Note: the PDK is modified. The flow below ran on ASAP7 with modified .lib files, in which the cells' delays, pin capacitances and power were randomly rescaled. The results are therefore not those of the original ASAP7. The other PDK files (.lef, .gds, wire RC) are unchanged.

`src/rtl/uart_tx_pkg.sv`:
```
// Shared UART definitions: FSM state encoding, oversample factor and width helpers.
package uart_tx_pkg;

  typedef enum logic [1:0] {
    IDLE  = 2'd0,
    START = 2'd1,
    DATA  = 2'd2,
    STOP  = 2'd3
  } state_t;

  localparam int unsigned OVERSAMPLE = 16;

  // Ceiling log2; clog2(1) = 0, callers clamp widths to at least one bit.
  function automatic int unsigned clog2(input int unsigned value);
    int unsigned result;
    result = 0;
    for (int i = 0; i < 32; i++) begin
      if ((64'(1) << i) < 64'(value)) result = 32'(i + 1);
    end
    return result;
  endfunction

  function automatic int unsigned max_u(input int unsigned a, input int unsigned b);
    return (a > b) ? a : b;
  endfunction

endpackage

```
`src/rtl/uart_baud_gen.sv`:
```
// Oversample tick generator: one-cycle o_tick every DIV clocks, phase reset by i_clear.
module uart_baud_gen
  import uart_tx_pkg::*;
#(
  parameter int unsigned DIV = 1
) (
  input  logic i_clock,
  input  logic i_reset,
  input  logic i_clear,
  output logic o_tick
);

  localparam int unsigned CW = (DIV > 1) ? clog2(DIV) : 1;

  logic [CW-1:0] cnt;
  logic [CW-1:0] cnt_next;

  always_comb begin
    cnt_next = cnt + CW'(1);
    if (i_clear || (cnt == CW'(DIV - 1))) cnt_next = '0;
  end

  // Tick is registered one cycle early so the consumer sees it on the DIV-th edge after clear.
  always_ff @(posedge i_clock or negedge i_reset) begin
    if (!i_reset) begin
      cnt    <= '0;
      o_tick <= 1'b0;
    end else begin
      cnt    <= cnt_next;
      o_tick <= (cnt_next == CW'(DIV - 1));
    end
  end

endmodule

```
`src/rtl/uart_tx.sv`:
```
// 8N1-style UART transmitter, LSB first, with busy flag and one-cycle done pulse.
module uart_tx
  import uart_tx_pkg::*;
#(
  parameter int unsigned CLK_FREQ  = 50_000_000,
  parameter int unsigned BAUD_RATE = 9600,
  parameter int unsigned NB_DATA   = 8,
  parameter int unsigned SB_TICK   = 16
) (
  input  logic               i_clock,
  input  logic               i_reset,
  input  logic               i_tx_start,
  input  logic [NB_DATA-1:0] i_tx_data,
  output logic               o_tx,
  output logic               o_tx_busy,
  output logic               o_tx_done
);

  localparam int unsigned DIV = CLK_FREQ / (BAUD_RATE * OVERSAMPLE);
  localparam int unsigned OW  = clog2(max_u(OVERSAMPLE, SB_TICK));
  localparam int unsigned IW  = (NB_DATA > 1) ? clog2(NB_DATA) : 1;

  if (DIV < 1) begin : g_div_check
    $error("uart_tx: CLK_FREQ too low for BAUD_RATE*16 (DIV < 1)");
  end

  state_t             state;
  logic [OW-1:0]      os_cnt;
  logic [IW-1:0]      idx;
  logic [NB_DATA-1:0] shreg;
  logic [NB_DATA-1:0] shreg_shift;
  logic               tick;
  logic               accept;
  logic               bit_last;
  logic               stop_last;

  assign accept      = (state == IDLE) && i_tx_start;
  assign shreg_shift = shreg >> 1;
  assign bit_last    = (os_cnt == OW'(OVERSAMPLE - 1));
  assign stop_last   = (os_cnt == OW'(SB_TICK - 1));

  uart_baud_gen #(
    .DIV (DIV)
  ) u_baud_gen (
    .i_clock (i_clock),
    .i_reset (i_reset),
    .i_clear (accept),
    .o_tick  (tick)
  );

  // Frame sequencer; o_tx, busy and done are all driven from registers here.
  always_ff @(posedge i_clock or negedge i_reset) begin
    if (!i_reset) begin
      state     <= IDLE;
      os_cnt    <= '0;
      idx       <= '0;
      shreg     <= '0;
      o_tx      <= 1'b1;
      o_tx_busy <= 1'b0;
      o_tx_done <= 1'b0;
    end else begin
      o_tx_done <= 1'b0;
      case (state)
        IDLE: begin
          o_tx      <= 1'b1;
          o_tx_busy <= 1'b0;
          if (i_tx_start) begin
            shreg     <= i_tx_data;
            os_cnt    <= '0;
            idx       <= '0;
            o_tx      <= 1'b0;
            o_tx_busy <= 1'b1;
            state     <= START;
          end
        end
        START: begin
          if (tick) begin
            if (bit_last) begin
              os_cnt <= '0;
              idx    <= '0;
              o_tx   <= shreg[0];
              state  <= DATA;
            end else begin
              os_cnt <= os_cnt + OW'(1);
            end
          end
        end
        DATA: begin
          if (tick) begin
            if (bit_last) begin
              os_cnt <= '0;
              if (idx == IW'(NB_DATA - 1)) begin
                idx   <= '0;
                o_tx  <= 1'b1;
                state <= STOP;
              end else begin
                idx   <= idx + IW'(1);
                shreg <= shreg_shift;
                o_tx  <= shreg_shift[0];
              end
            end else begin
              os_cnt <= os_cnt + OW'(1);
            end
          end
        end
        STOP: begin
          if (tick) begin
            if (stop_last) begin
              os_cnt    <= '0;
              o_tx      <= 1'b1;
              o_tx_busy <= 1'b0;
              o_tx_done <= 1'b1;
              state     <= IDLE;
            end else begin
              os_cnt <= os_cnt + OW'(1);
            end
          end
        end
        default: begin
          state <= IDLE;
          o_tx  <= 1'b1;
        end
      endcase
    end
  end

endmodule

```
`config.mk`:
```
export PLATFORM = asap7
export DESIGN_NAME = uart_tx
export DESIGN_NICKNAME = d
export VERILOG_FILES = /design/src/rtl/uart_tx_pkg.sv /design/src/rtl/uart_baud_gen.sv /design/src/rtl/uart_tx.sv
export SDC_FILE = /design/constraint.sdc
export NUM_CORES = 1
export LEC_CHECK = 0
export BC_NLDM_LIB_FILES = /design/modified/asap7sc7p5t_AO_RVT_FF_nldm_211120.lib /design/modified/asap7sc7p5t_INVBUF_RVT_FF_nldm_220122.lib /design/modified/asap7sc7p5t_OA_RVT_FF_nldm_211120.lib /design/modified/asap7sc7p5t_SIMPLE_RVT_FF_nldm_211120.lib /design/modified/asap7sc7p5t_SEQ_RVT_FF_nldm_220123.lib
export CAP_MARGIN = 20
export CELL_PAD_IN_SITES_DETAIL_PLACEMENT = 0
export CELL_PAD_IN_SITES_GLOBAL_PLACEMENT = 1
export CORE_UTILIZATION = 50
export CORNER = BC
export DETAILED_ROUTE_END_ITERATION = 10
export DONT_BUFFER_PORTS = 1
export GPL_ROUTABILITY_DRIVEN = 0
export GPL_TIMING_DRIVEN = 0
export HOLD_SLACK_MARGIN = 10.0
export PLACE_DENSITY = 0.89
export SLEW_MARGIN = 20
export SYNTH_ARGS = -nofsm -noshare
export SYNTH_HDL_FRONTEND = slang
export SYNTH_SLANG_ARGS = --single-unit
```
`constraint.sdc`:
```
# times in ps, capacitances in fF
create_clock -name i_clock -period 345 [get_ports i_clock]
set_clock_uncertainty 15 [all_clocks]
set_input_delay 34.5 -clock i_clock [delete_from_list [all_inputs] [get_ports i_clock]]
set_output_delay 34.5 -clock i_clock [all_outputs]
set_load 1 [all_outputs]
```
`asap7_excerpts/config.mk`:
```
# From asap7/config.mk (excerpt)
# The design's config.mk overrides what is set with ?=.
export DONT_USE_CELLS          = *x1p*_ASAP7* *xp*_ASAP7*
export DONT_USE_CELLS          += SDF* ICG*
export PLACE_DENSITY ?= 0.60
export MIN_ROUTING_LAYER       ?= M2
export MIN_CLK_ROUTING_LAYER   ?= M4
export MAX_ROUTING_LAYER       ?= M7
```
`asap7_excerpts/tech.lef`:
```
# From asap7/lef/asap7_tech_1x_201209.lef (excerpt)
LAYER M2
  TYPE ROUTING ;
  DIRECTION HORIZONTAL ;
  WIDTH 0.018 ;
  PITCH 0.045 0.036 ;
END M2
LAYER M3
  TYPE ROUTING ;
  DIRECTION VERTICAL ;
  PITCH 0.036 ;
  WIDTH 0.018 ;
END M3
LAYER M4
  TYPE ROUTING ;
  DIRECTION HORIZONTAL ;
  PITCH 0.048 ;
  WIDTH 0.024 ;
END M4
LAYER M5
  TYPE ROUTING ;
  DIRECTION VERTICAL ;
  PITCH 0.048 ;
  WIDTH 0.024 ;
END M5
LAYER M6
  TYPE ROUTING ;
  DIRECTION HORIZONTAL ;
  PITCH 0.064 ;
  WIDTH 0.032 ;
END M6
LAYER M7
  TYPE ROUTING ;
  DIRECTION VERTICAL ;
  PITCH 0.064 ;
  WIDTH 0.032 ;
  TYPE ROUTING ;
  DIRECTION VERTICAL ;
END M7
# From asap7/lef/asap7sc7p5t_28_R_1x_220121a.lef (excerpt)
SITE asap7sc7p5t
  CLASS CORE ;
  SIZE 0.054 BY 0.270 ;
END asap7sc7p5t
```
`asap7_excerpts/setRC.tcl`:
```
# From asap7/setRC.tcl (excerpt)
# Resistance in kohm and capacitance in fF, per um of wire. Final timing uses extracted values instead.
set_layer_rc -layer M2 -resistance 4.62311E-02 -capacitance 1.84542E-01
set_layer_rc -layer M3 -resistance 3.63251E-02 -capacitance 1.53955E-01
set_layer_rc -layer M4 -resistance 2.03083E-02 -capacitance 1.89434E-01
set_layer_rc -layer M5 -resistance 1.93005E-02 -capacitance 1.71593E-01
set_layer_rc -layer M6 -resistance 1.18619E-02 -capacitance 1.76146E-01
set_layer_rc -layer M7 -resistance 1.25311E-02 -capacitance 1.47030E-01
set_wire_rc -signal -resistance 3.23151E-02 -capacitance 1.73323E-01
set_wire_rc -clock -resistance 5.13971E-02 -capacitance 1.44549E-01
```
`asap7_excerpts/modified/cells.lib`:
```
/* Modified .lib (not the original ASAP7 values) */
/* Excerpt of the modified library that the flow read. Cells: for some kinds of gate, the type with
   the most instances after synthesis. Some cells of the worst setup path after layout are included.
   Some of that path's arcs have their delay table, with only the index points near the path's slews
   and loads. Of an arc's conditions, only those that set its delay on the path are kept. Further
   tables are examples, with their first few index points only. All files have the units and
   conditions of the first. Everything else is left out. */
/* /design/modified/asap7sc7p5t_AO_RVT_FF_nldm_211120.lib (modified) */
library (asap7sc7p5t_AO_RVT_FF_nldm_211120) {
  delay_model : table_lookup;
  capacitive_load_unit (1,ff);
  leakage_power_unit : "1pW";
  time_unit : "1ps";
  voltage_unit : "1V";
  nom_voltage : 0.77;
  lu_table_template (delay_template_7x7_x1) {
    variable_1 : input_net_transition;
    variable_2 : total_output_net_capacitance;
  }
  power_lut_template (power_template_7x7_x1) {
    variable_1 : input_transition_time;
    variable_2 : total_output_net_capacitance;
  }
  cell (AOI21x1_ASAP7_75t_R) {
    area : 0.11664;
    leakage_power () {
      value : 74.3292;
    }
    pin (Y) {
      direction : output;
      function : "(!A1 * !B) + (!A2 * !B)";
      timing () {
        related_pin : "B";
        timing_sense : negative_unate;
        timing_type : combinational;
        when : "(A1 * !A2)";
        cell_rise (delay_template_7x7_x1) {
          index_1 ("10, 20");
          index_2 ("0.36, 0.72, 1.44");
          values ( \
            "10.2235, 11.4866, 13.9225", \
            "12.8485, 14.5343, 17.5955" \
          );
        }
      }
      internal_power () {
        related_pin : "B";
        when : "(!A1 * !A2)";
        rise_power (power_template_7x7_x1) {
          index_1 ("5, 10, 20");
          index_2 ("0.36, 0.72, 1.44");
          values ( \
            "0.363776, 0.369132, 0.374698", \
            "0.357654, 0.360625, 0.365867", \
            "0.362408, 0.363471, 0.365379" \
          );
        }
      }
    }
    pin (A1) {
      direction : input;
      capacitance : 1.45055;
      rise_capacitance : 1.43124;
      fall_capacitance : 1.45055;
    }
    pin (A2) {
      direction : input;
      capacitance : 1.27503;
      rise_capacitance : 1.27394;
      fall_capacitance : 1.27503;
    }
    pin (B) {
      direction : input;
      capacitance : 1.4527;
      rise_capacitance : 1.4527;
      fall_capacitance : 1.44978;
    }
  }
}
/* /design/modified/asap7sc7p5t_INVBUF_RVT_FF_nldm_220122.lib (modified) */
library (asap7sc7p5t_INVBUF_RVT_FF_nldm_211120) {
  lu_table_template (delay_template_7x7_x1) {
    variable_1 : input_net_transition;
    variable_2 : total_output_net_capacitance;
  }
  cell (BUFx2_ASAP7_75t_R) {
    area : 0.0729;
    pin (Y) {
      direction : output;
      function : "A";
      timing () {
        related_pin : "A";
        timing_sense : positive_unate;
        timing_type : combinational;
        cell_fall (delay_template_7x7_x1) {
          index_1 ("40, 80");
          index_2 ("1.44, 2.88");
          values ( \
            "21.9966, 24.2528", \
            "28.3527, 30.7852" \
          );
        }
      }
    }
    pin (A) {
      direction : input;
      capacitance : 0.744384;
      rise_capacitance : 0.744384;
      fall_capacitance : 0.743951;
    }
  }
  cell (BUFx6f_ASAP7_75t_R) {
    area : 0.1458;
    leakage_power () {
      value : 153.949;
    }
    pin (Y) {
      direction : output;
      function : "A";
    }
    pin (A) {
      direction : input;
      capacitance : 1.71978;
      rise_capacitance : 1.71978;
      fall_capacitance : 1.71521;
    }
  }
  cell (INVx1_ASAP7_75t_R) {
    area : 0.04374;
    leakage_power () {
      value : 22.5052;
    }
    pin (Y) {
      direction : output;
      function : "!A";
      timing () {
        related_pin : "A";
        timing_sense : negative_unate;
        timing_type : combinational;
        cell_fall (delay_template_7x7_x1) {
          index_1 ("20, 40, 80, 160");
          index_2 ("2.88, 5.76, 11.52");
          values ( \
            "19.2409, 28.4739, 46.1434", \
            "25.0504, 36.5149, 54.8152", \
            "32.1881, 47.74, 71.0669", \
            "41.0883, 61.4306, 93.0475" \
          );
        }
      }
    }
    pin (A) {
      direction : input;
      capacitance : 0.875156;
      rise_capacitance : 0.875108;
      fall_capacitance : 0.875156;
    }
  }
}
/* /design/modified/asap7sc7p5t_OA_RVT_FF_nldm_211120.lib (modified) */
library (asap7sc7p5t_OA_RVT_FF_nldm_211120) {
  lu_table_template (delay_template_7x7_x1) {
    variable_1 : input_net_transition;
    variable_2 : total_output_net_capacitance;
  }
  cell (OA211x2_ASAP7_75t_R) {
    area : 0.11664;
    leakage_power () {
      value : 103.278;
    }
    pin (Y) {
      direction : output;
      function : "(A1 * B * C) + (A2 * B * C)";
      timing () {
        related_pin : "C";
        timing_sense : positive_unate;
        timing_type : combinational;
        when : "(A1 * A2 * B)";
        cell_fall (delay_template_7x7_x1) {
          index_1 ("5, 10");
          index_2 ("1.44, 2.88");
          values ( \
            "28.5009, 31.5505", \
            "30.1041, 33.1677" \
          );
        }
      }
    }
    pin (A1) {
      direction : input;
      capacitance : 0.568224;
      rise_capacitance : 0.563471;
      fall_capacitance : 0.568224;
    }
    pin (A2) {
      direction : input;
      capacitance : 0.59894;
      rise_capacitance : 0.59857;
      fall_capacitance : 0.59894;
    }
    pin (B) {
      direction : input;
      capacitance : 0.458868;
      rise_capacitance : 0.458868;
      fall_capacitance : 0.451806;
    }
    pin (C) {
      direction : input;
      capacitance : 0.469624;
      rise_capacitance : 0.469624;
      fall_capacitance : 0.461099;
    }
  }
}
/* /design/modified/asap7sc7p5t_SIMPLE_RVT_FF_nldm_211120.lib (modified) */
library (asap7sc7p5t_SIMPLE_RVT_FF_nldm_250407) {
  lu_table_template (delay_template_7x7) {
    variable_1 : input_net_transition;
    variable_2 : total_output_net_capacitance;
  }
  power_lut_template (power_template_7x7) {
    variable_1 : input_transition_time;
    variable_2 : total_output_net_capacitance;
  }
  cell (AND3x1_ASAP7_75t_R) {
    area : 0.08748;
    cell_leakage_power : 35.4653;
    leakage_power () {
      value : 35.4653;
    }
    pin (Y) {
      direction : output;
      function : "(A * B * C)";
      timing () {
        related_pin : "A";
        timing_sense : positive_unate;
        timing_type : combinational;
        cell_rise (delay_template_7x7) {
          index_1 ("5, 10, 20");
          index_2 ("0.72, 1.44");
          values ( \
            "19.0809, 22.1821", \
            "20.6021, 23.686", \
            "23.6175, 26.7175" \
          );
        }
      }
    }
    pin (A) {
      direction : input;
      capacitance : 0.738254;
      rise_capacitance : 0.737237;
      fall_capacitance : 0.738254;
    }
    pin (B) {
      direction : input;
      capacitance : 0.692065;
      rise_capacitance : 0.692065;
      fall_capacitance : 0.679442;
    }
    pin (C) {
      direction : input;
      capacitance : 0.729321;
      rise_capacitance : 0.729321;
      fall_capacitance : 0.71583;
    }
  }
  cell (MAJx2_ASAP7_75t_R) {
    area : 0.13122;
    cell_leakage_power : 80.7536;
    leakage_power () {
      value : 80.7536;
    }
    pin (Y) {
      direction : output;
      function : "(A * B) + (A * C) + (B * C)";
      timing () {
        related_pin : "A";
        timing_sense : positive_unate;
        timing_type : combinational;
        cell_rise (delay_template_7x7) {
          index_1 ("5, 10");
          index_2 ("1.44, 2.88");
          values ( \
            "17.2482, 19.9167", \
            "18.7472, 21.4116" \
          );
        }
      }
    }
    pin (A) {
      direction : input;
      capacitance : 0.89112;
      rise_capacitance : 0.89112;
      fall_capacitance : 0.890707;
    }
    pin (B) {
      direction : input;
      capacitance : 1.68844;
      rise_capacitance : 1.67353;
      fall_capacitance : 1.68844;
    }
    pin (C) {
      direction : input;
      capacitance : 1.45403;
      rise_capacitance : 1.45059;
      fall_capacitance : 1.45403;
    }
  }
  cell (NAND2x1_ASAP7_75t_R) {
    area : 0.08748;
    cell_leakage_power : 67.9112;
    leakage_power () {
      value : 67.9112;
    }
    pin (Y) {
      direction : output;
      function : "(!A) + (!B)";
      timing () {
        related_pin : "B";
        timing_sense : negative_unate;
        timing_type : combinational;
        cell_fall (delay_template_7x7) {
          index_1 ("80, 160, 320");
          index_2 ("0.72, 1.44");
          values ( \
            "17.4174, 24.4173", \
            "18.7313, 28.1576", \
            "16.736, 29.3486" \
          );
        }
      }
      internal_power () {
        related_pin : "B";
        rise_power (power_template_7x7) {
          index_1 ("5, 10");
          index_2 ("0.72, 1.44, 2.88");
          values ( \
            "0.271942, 0.29732, 0.320541", \
            "0.248027, 0.270045, 0.295656" \
          );
        }
      }
    }
    pin (A) {
      direction : input;
      capacitance : 1.15451;
      rise_capacitance : 1.15451;
      fall_capacitance : 1.11848;
    }
    pin (B) {
      direction : input;
      capacitance : 1.15619;
      rise_capacitance : 1.15447;
      fall_capacitance : 1.15619;
    }
  }
  cell (NOR2x1_ASAP7_75t_R) {
    area : 0.08748;
    cell_leakage_power : 39.4507;
    leakage_power () {
      value : 39.4507;
    }
    pin (Y) {
      direction : output;
      function : "(!A * !B)";
      timing () {
        related_pin : "A";
        timing_sense : negative_unate;
        timing_type : combinational;
        cell_rise (delay_template_7x7) {
          index_1 ("5, 10, 20");
          index_2 ("0.72, 1.44, 2.88");
          values ( \
            "8.10003, 10.3552, 14.766", \
            "9.55497, 11.8821, 16.315", \
            "11.4294, 14.204, 19.1297" \
          );
        }
      }
    }
    pin (A) {
      direction : input;
      capacitance : 1.14391;
      rise_capacitance : 1.10539;
      fall_capacitance : 1.14391;
    }
    pin (B) {
      direction : input;
      capacitance : 1.1594;
      rise_capacitance : 1.1594;
      fall_capacitance : 1.15734;
    }
  }
  cell (OR3x1_ASAP7_75t_R) {
    area : 0.08748;
    cell_leakage_power : 33.4911;
    leakage_power () {
      value : 33.4911;
    }
    pin (Y) {
      direction : output;
      function : "(A) + (B) + (C)";
      timing () {
        related_pin : "A";
        timing_sense : positive_unate;
        timing_type : combinational;
        cell_rise (delay_template_7x7) {
          index_1 ("5, 10, 20");
          index_2 ("0.72, 1.44, 2.88");
          values ( \
            "10.6845, 12.9107, 17.0834", \
            "12.1897, 14.4187, 18.5994", \
            "14.2456, 16.5067, 20.7446" \
          );
        }
      }
    }
    pin (A) {
      direction : input;
      capacitance : 0.679843;
      rise_capacitance : 0.679843;
      fall_capacitance : 0.678566;
    }
    pin (B) {
      direction : input;
      capacitance : 0.637714;
      rise_capacitance : 0.625518;
      fall_capacitance : 0.637714;
    }
    pin (C) {
      direction : input;
      capacitance : 0.672119;
      rise_capacitance : 0.65849;
      fall_capacitance : 0.672119;
    }
  }
  cell (TIEHIx1_ASAP7_75t_R) {
    area : 0.04374;
    cell_leakage_power : 0.596744;
    leakage_power () {
      value : 0.596744;
    }
    pin (H) {
      direction : output;
      function : "1";
    }
  }
  cell (XNOR2x2_ASAP7_75t_R) {
    area : 0.16038;
    cell_leakage_power : 95.7063;
    leakage_power () {
      value : 95.7063;
    }
    pin (Y) {
      direction : output;
      function : "(A * B) + (!A * !B)";
      timing () {
        related_pin : "A";
        timing_sense : non_unate;
        timing_type : combinational;
        cell_rise (delay_template_7x7) {
          index_1 ("5, 10");
          index_2 ("1.44, 2.88, 5.76");
          values ( \
            "24.0529, 26.6831, 31.4053", \
            "25.3932, 28.0297, 32.747" \
          );
        }
      }
    }
    pin (A) {
      direction : input;
      capacitance : 1.24458;
      rise_capacitance : 1.2372;
      fall_capacitance : 1.24458;
    }
    pin (B) {
      direction : input;
      capacitance : 1.16649;
      rise_capacitance : 1.16649;
      fall_capacitance : 1.05595;
    }
  }
}
/* /design/modified/asap7sc7p5t_SEQ_RVT_FF_nldm_220123.lib (modified) */
library (asap7sc7p5t_SEQ_RVT_FF_nldm_220123) {
  lu_table_template (delay_template_7x7) {
    variable_1 : input_net_transition;
    variable_2 : total_output_net_capacitance;
  }
  power_lut_template (passive_power_template_7x1) {
    variable_1 : input_transition_time;
  }
  cell (DFFASRHQNx1_ASAP7_75t_R) {
    area : 0.37908;
    leakage_power () {
      value : 131.563;
    }
    pin (QN) {
      direction : output;
      function : "IQN";
      timing () {
        related_pin : "CLK";
        timing_sense : non_unate;
        timing_type : rising_edge;
        cell_rise (delay_template_7x7) {
          index_1 ("20, 40, 80");
          index_2 ("0.72, 1.44, 2.88, 5.76");
          values ( \
            "71.6302, 77.794, 87.9415, 104.783", \
            "78.4867, 84.6265, 94.7768, 111.617", \
            "87.4176, 93.5876, 103.732, 120.562" \
          );
        }
      }
    }
    pin (CLK) {
      direction : input;
      capacitance : 0.639003;
      rise_capacitance : 0.639003;
      fall_capacitance : 0.638757;
      internal_power () {
        when : "(!D * !RESETN * !SETN * !QN)";
        rise_power (passive_power_template_7x1) {
          index_1 ("5, 10");
          values ( \
            "0.217425, 0.214279" \
          );
        }
      }
    }
    pin (D) {
      direction : input;
      capacitance : 0.791755;
      rise_capacitance : 0.791755;
      fall_capacitance : 0.788049;
    }
    pin (RESETN) {
      direction : input;
      capacitance : 1.01969;
      rise_capacitance : 1.01969;
      fall_capacitance : 1.01638;
    }
    pin (SETN) {
      direction : input;
      capacitance : 1.47886;
      rise_capacitance : 1.47588;
      fall_capacitance : 1.47886;
    }
    ff (IQN,IQNN) {
      clear : "!SETN";
      clocked_on : "CLK";
      next_state : "!D";
      preset : "!RESETN";
    }
  }
}
```
Results with the modified .lib:
* The excerpt's cells in the synthesized netlist
Instances and area:
- DFFASRHQNx1 | count 30, total area 11.372 sq um
- INVx1 | count 15, total area 0.656 sq um
- NAND2x1 | count 14, total area 1.225 sq um
- AOI21x1 | count 12, total area 1.400 sq um
- OA211x2 | count 9, total area 1.050 sq um
- AND3x1 | count 9, total area 0.787 sq um
- NOR2x1 | count 6, total area 0.525 sq um
- OR3x1 | count 6, total area 0.525 sq um
- XNOR2x2 | count 5, total area 0.802 sq um
- BUFx6f | count 1, total area 0.146 sq um
- MAJx2 | count 1, total area 0.131 sq um
- BUFx2 | count 1, total area 0.073 sq um
- TIEHIx1 | count 1, total area 0.044 sq um
- other types (17) | count 44, total area 4.622 sq um
- all cells | count 154, total area 23.357 sq um

* Cell delays on the worst setup path of the routed design
Loads are pin plus wire capacitance. Wire resistance can move a delay away from a plain table lookup.
Launch: kind reg2reg, launch clock arrival 37.4 ps
Arc by arc:
- DFFASRHQNx1 | arc CLK -> QN, edge in and out rise -> rise, wire delay to the input 0.0 ps, input transition 22.4 ps, load capacitance 2.15 fF, cell delay 83.5 ps
- INVx1 | arc A -> Y, edge in and out rise -> fall, wire delay to the input 0.3 ps, input transition 40.3 ps, load capacitance 5.84 fF, cell delay 36.6 ps
- NAND2x1 | arc A -> Y, edge in and out fall -> rise, wire delay to the input 0.5 ps, input transition 49.2 ps, load capacitance 10.76 fF, cell delay 81.9 ps
- NAND2x1 | arc B -> Y, edge in and out rise -> fall, wire delay to the input 2.5 ps, input transition 126.9 ps, load capacitance 1.07 fF, cell delay 22.2 ps
- BUFx2 | arc A -> Y, edge in and out fall -> fall, wire delay to the input 0.1 ps, input transition 40.1 ps, load capacitance 0.66 fF, cell delay 20.8 ps
- OA211x2 | arc C -> Y, edge in and out fall -> fall, wire delay to the input 0.1 ps, input transition 6.2 ps, load capacitance 1.48 fF, cell delay 28.9 ps
- AOI21x1 | arc B -> Y, edge in and out fall -> rise, wire delay to the input 0.1 ps, input transition 11.7 ps, load capacitance 0.94 fF, cell delay 12.8 ps
At the end point: arrival time 327.7 ps, required time 346.3 ps, path slack 18.6 ps

Results with the modified .lib:
==> flow_metrics.tcl <==
set metrics [dict create \
    yosysTopAreaCellShare 0.487 \
    critPathMaxStageDelay_ps 84 \
    endpoint_kind "flop" \
    cts-buffers-inserted 5 \
    crit_chain "INVx1 -> NAND2x1 -> NAND2x1 -> BUFx2 -> OA211x2 -> AOI21x1" \
    grt_usage 0.0698 \
    cp-start-kind "flop" \
    worst_slew_pin_slew_ps 127 \
    clock-sinks 30 \
    synth_area_leaders "DFFASRHQNx1 49%, AOI21x1 6.0%, NAND2x1 5.2%, OA211x2 4.5%, XNOR2x2 3.4%" \
    die_y_um 8.83 \
    p_switching_mw 0.148 \
    io_buffers 0 \
    die_w_um 8.83 \
    num_antenna_cells 0 \
    ir_drop_v 0.00277 \
    clockBufferDepth 2 \
    crit_buf_inv 2 \
    fillers 251 \
    grt_max_degree 30 \
    layout-drive-gt1-share 0.315 \
    ys_seq_elements 30 \
    fin_nets 229 \
    yosysWarnings 1 \
    cp.arrival_ps 328 \
    status "finished clean" \
    p_int_mw 0.207 \
    cap_violations 0 \
    row_count 25 \
    grt_pass1_wl_um 705 \
    regArea_sq_um 11.4 \
    syn_area_sq_um 23.4 \
    core_sq_um 45.9 \
    rsz0062_at_grt "false" \
    avgViaCountPerCell 6.26 \
    hold_path.class "in -> reg" \
    grt_pass1_vias 1633 \
    power_mw 0.355 \
    postSynthAreaPerCell_sq_um 0.152 \
    synth_cells 154 \
    postCtsSetupRepairBufs 0 \
    cp_slowest_cell "DFFASRHQNx1" \
    worstSetupPathType "reg -> reg" \
    cts_root_buffer "BUFx2" \
    tns_ps 0 \
    htree_levels 2 \
    seqPwrFrac 0.399 \
    clk_pin_slew_worst_paths_ps 24 \
    vias 1684 \
    cp_max_fo 9 \
    ys.flop_type "DFFASRHQNx1" \
    synth_common_cells "30 x DFFASRHQNx1, 15 x INVx1, 14 x NAND2x1" \
    route.detailed.drc 0 \
    period_minus_slack_ps 326 \
    async_reset_ff_frac 1.00 \
    wl_um 408 \
    clk_latency_ps 39 \
    drt_first_pass_iters 3 \
    critPathRequiredTime_ps 346 \
    multi_input_comb_area_sq_um 10.9 \
    setup_viol 0 \
    yosysTopAreaCell "DFFASRHQNx1" \
    p_clk_frac 0.306 \
    dp_hpwl_um 280 \
    relSlewSlack 0.603 \
    detail_route.iter0.violations 45 \
    cp_top_family "simple AND/OR/NAND/NOR gates" \
    postRouteAntennaNets 0 \
    post_drt_wl_per_cell_um 1.52 \
    slew_violations 0 \
    hold_violations 0 \
    syn_to_final_growth_pct 24.2 \
    switching_share 0.416 \
    ios 14 \
    combinationalPowerShare 0.295 \
    power-per-cell-area_mw_per_mm2 12300 \
    ys_seq_area_frac 0.487 \
    die_area_sq_um 78.0 \
    finalCritPeriodShare 0.946 \
    max_freq_ghz 3.06 \
    post-synth-top-count-cell "DFFASRHQNx1" \
    fin_util 0.632 \
    grt_overflow 0 \
    cpMostUsedCell "NAND2x1" \
    start_util 0.509 \
    ys_types 30 \
    cts_tree "built" \
    p_leak_nw 9.86 \
]
## tightest hold or removal path: cells and delay by family
kind / cells / cell delay (ps)
AO/OA/AOI/OAI: 1 / 19
buffers and inverters: 3 / 35
## worst paths after layout
kind	start	slack, ps	cells past startpoint	endpoint
min in group asynchronous	i_reset	19	7	o_tx
setup reg to reg	state[1]	19	6	shreg[5]
hold reg to reg	shreg[2]	53	1	shreg[2]
max in group asynchronous	i_reset	239	7	u_baud_gen.cnt[6]
hold / removal	i_tx_data[7]	11	4	shreg[7]
setup / recovery	state[1]	19	6	shreg[5]
## stage by stage
stage	cell area (sq um)	hold slack, ps	instances	worst slack [ps]
floorplan	24.6	-25.4	183	49.9
global placement	26.1	-9.78	233	37.8
detailed placement	26.1	-9.79	233	37.5
CTS	29.0	10.0	269	22.1
global route	29.0	10.2	269	12.6
finish	29.0	10.6	269	18.6
## what timing repair did
item,in CTS,in global routing
hold buffers,28,0
hold endpoints to repair,44,0
gates resized for setup,0,0
setup endpoints to repair,0,0
## per-layer routing
layer	share of wire	global-route usage	routed length, um
M4	0.088	0.0245	36
M5	0.027	0.0229	11
M6	0	0	0
M7	0	0	0
M3	0.50	0.138	206
M2	0.38	0.155	153
## sequential cells by signal, summed over array words and instances (netlist names), 2 cells and up
name and flops:
u_baud_gen.cnt 9, idx 3, shreg 8, state 2
os_cnt 4
## cells in the final DEF, fill, tap and decap left out, types with 6 or more instances in the layout
cell | synthesis | final
AOI21x1 | 12 | 12
INVx1 | 15 | 15
TIEHIx1 | 1 | 30
DFFASRHQNx1 | 30 | 30
NAND2x1 | 14 | 14
NOR2x1 | 6 | 6
BUFx2 | 1 | 34
AND2x2 | 7 | 7
OAI21x1 | 6 | 6
OR3x1 | 6 | 6
OA211x2 | 9 | 9
AND3x1 | 9 | 9
## kinds of logic after synthesis
| kind of cell | synth area share |
|---|---|
| xor+xnor | 0.0343 |
| compound gates | 0.197 |
| buf+inv | 0.0462 |
| simple gates | 0.228 |
| fa+ha+maj | 0.00562 |
| flops | 0.487 |
| other cells | 0.00187 |
## final cells by class
cell class / count / share of cell area
tap: 50 / 0.0503
timing repair buffer: 28 / 0.0704
tie: 30 / 0.0452
multi-input combinational: 104 / 0.374
buffer: 4 / 0.0146
clock buffer: 8 / 0.0307
sequential: 30 / 0.392
inverter: 15 / 0.0226
## power groups by stage
stage / logic [mW] / registers, mW / clock network (mW)
finish: 0.105 / 0.142 / 0.109
global route: 0.111 / 0.144 / 0.114
CTS: 0.105 / 0.141 / 0.110
detailed placement: 0.0929 / 0.144 / 0
global placement: 0.0914 / 0.143 / 0
floorplan: 0.0865 / 0.139 / 0
(Power assumes the default switching activity.)
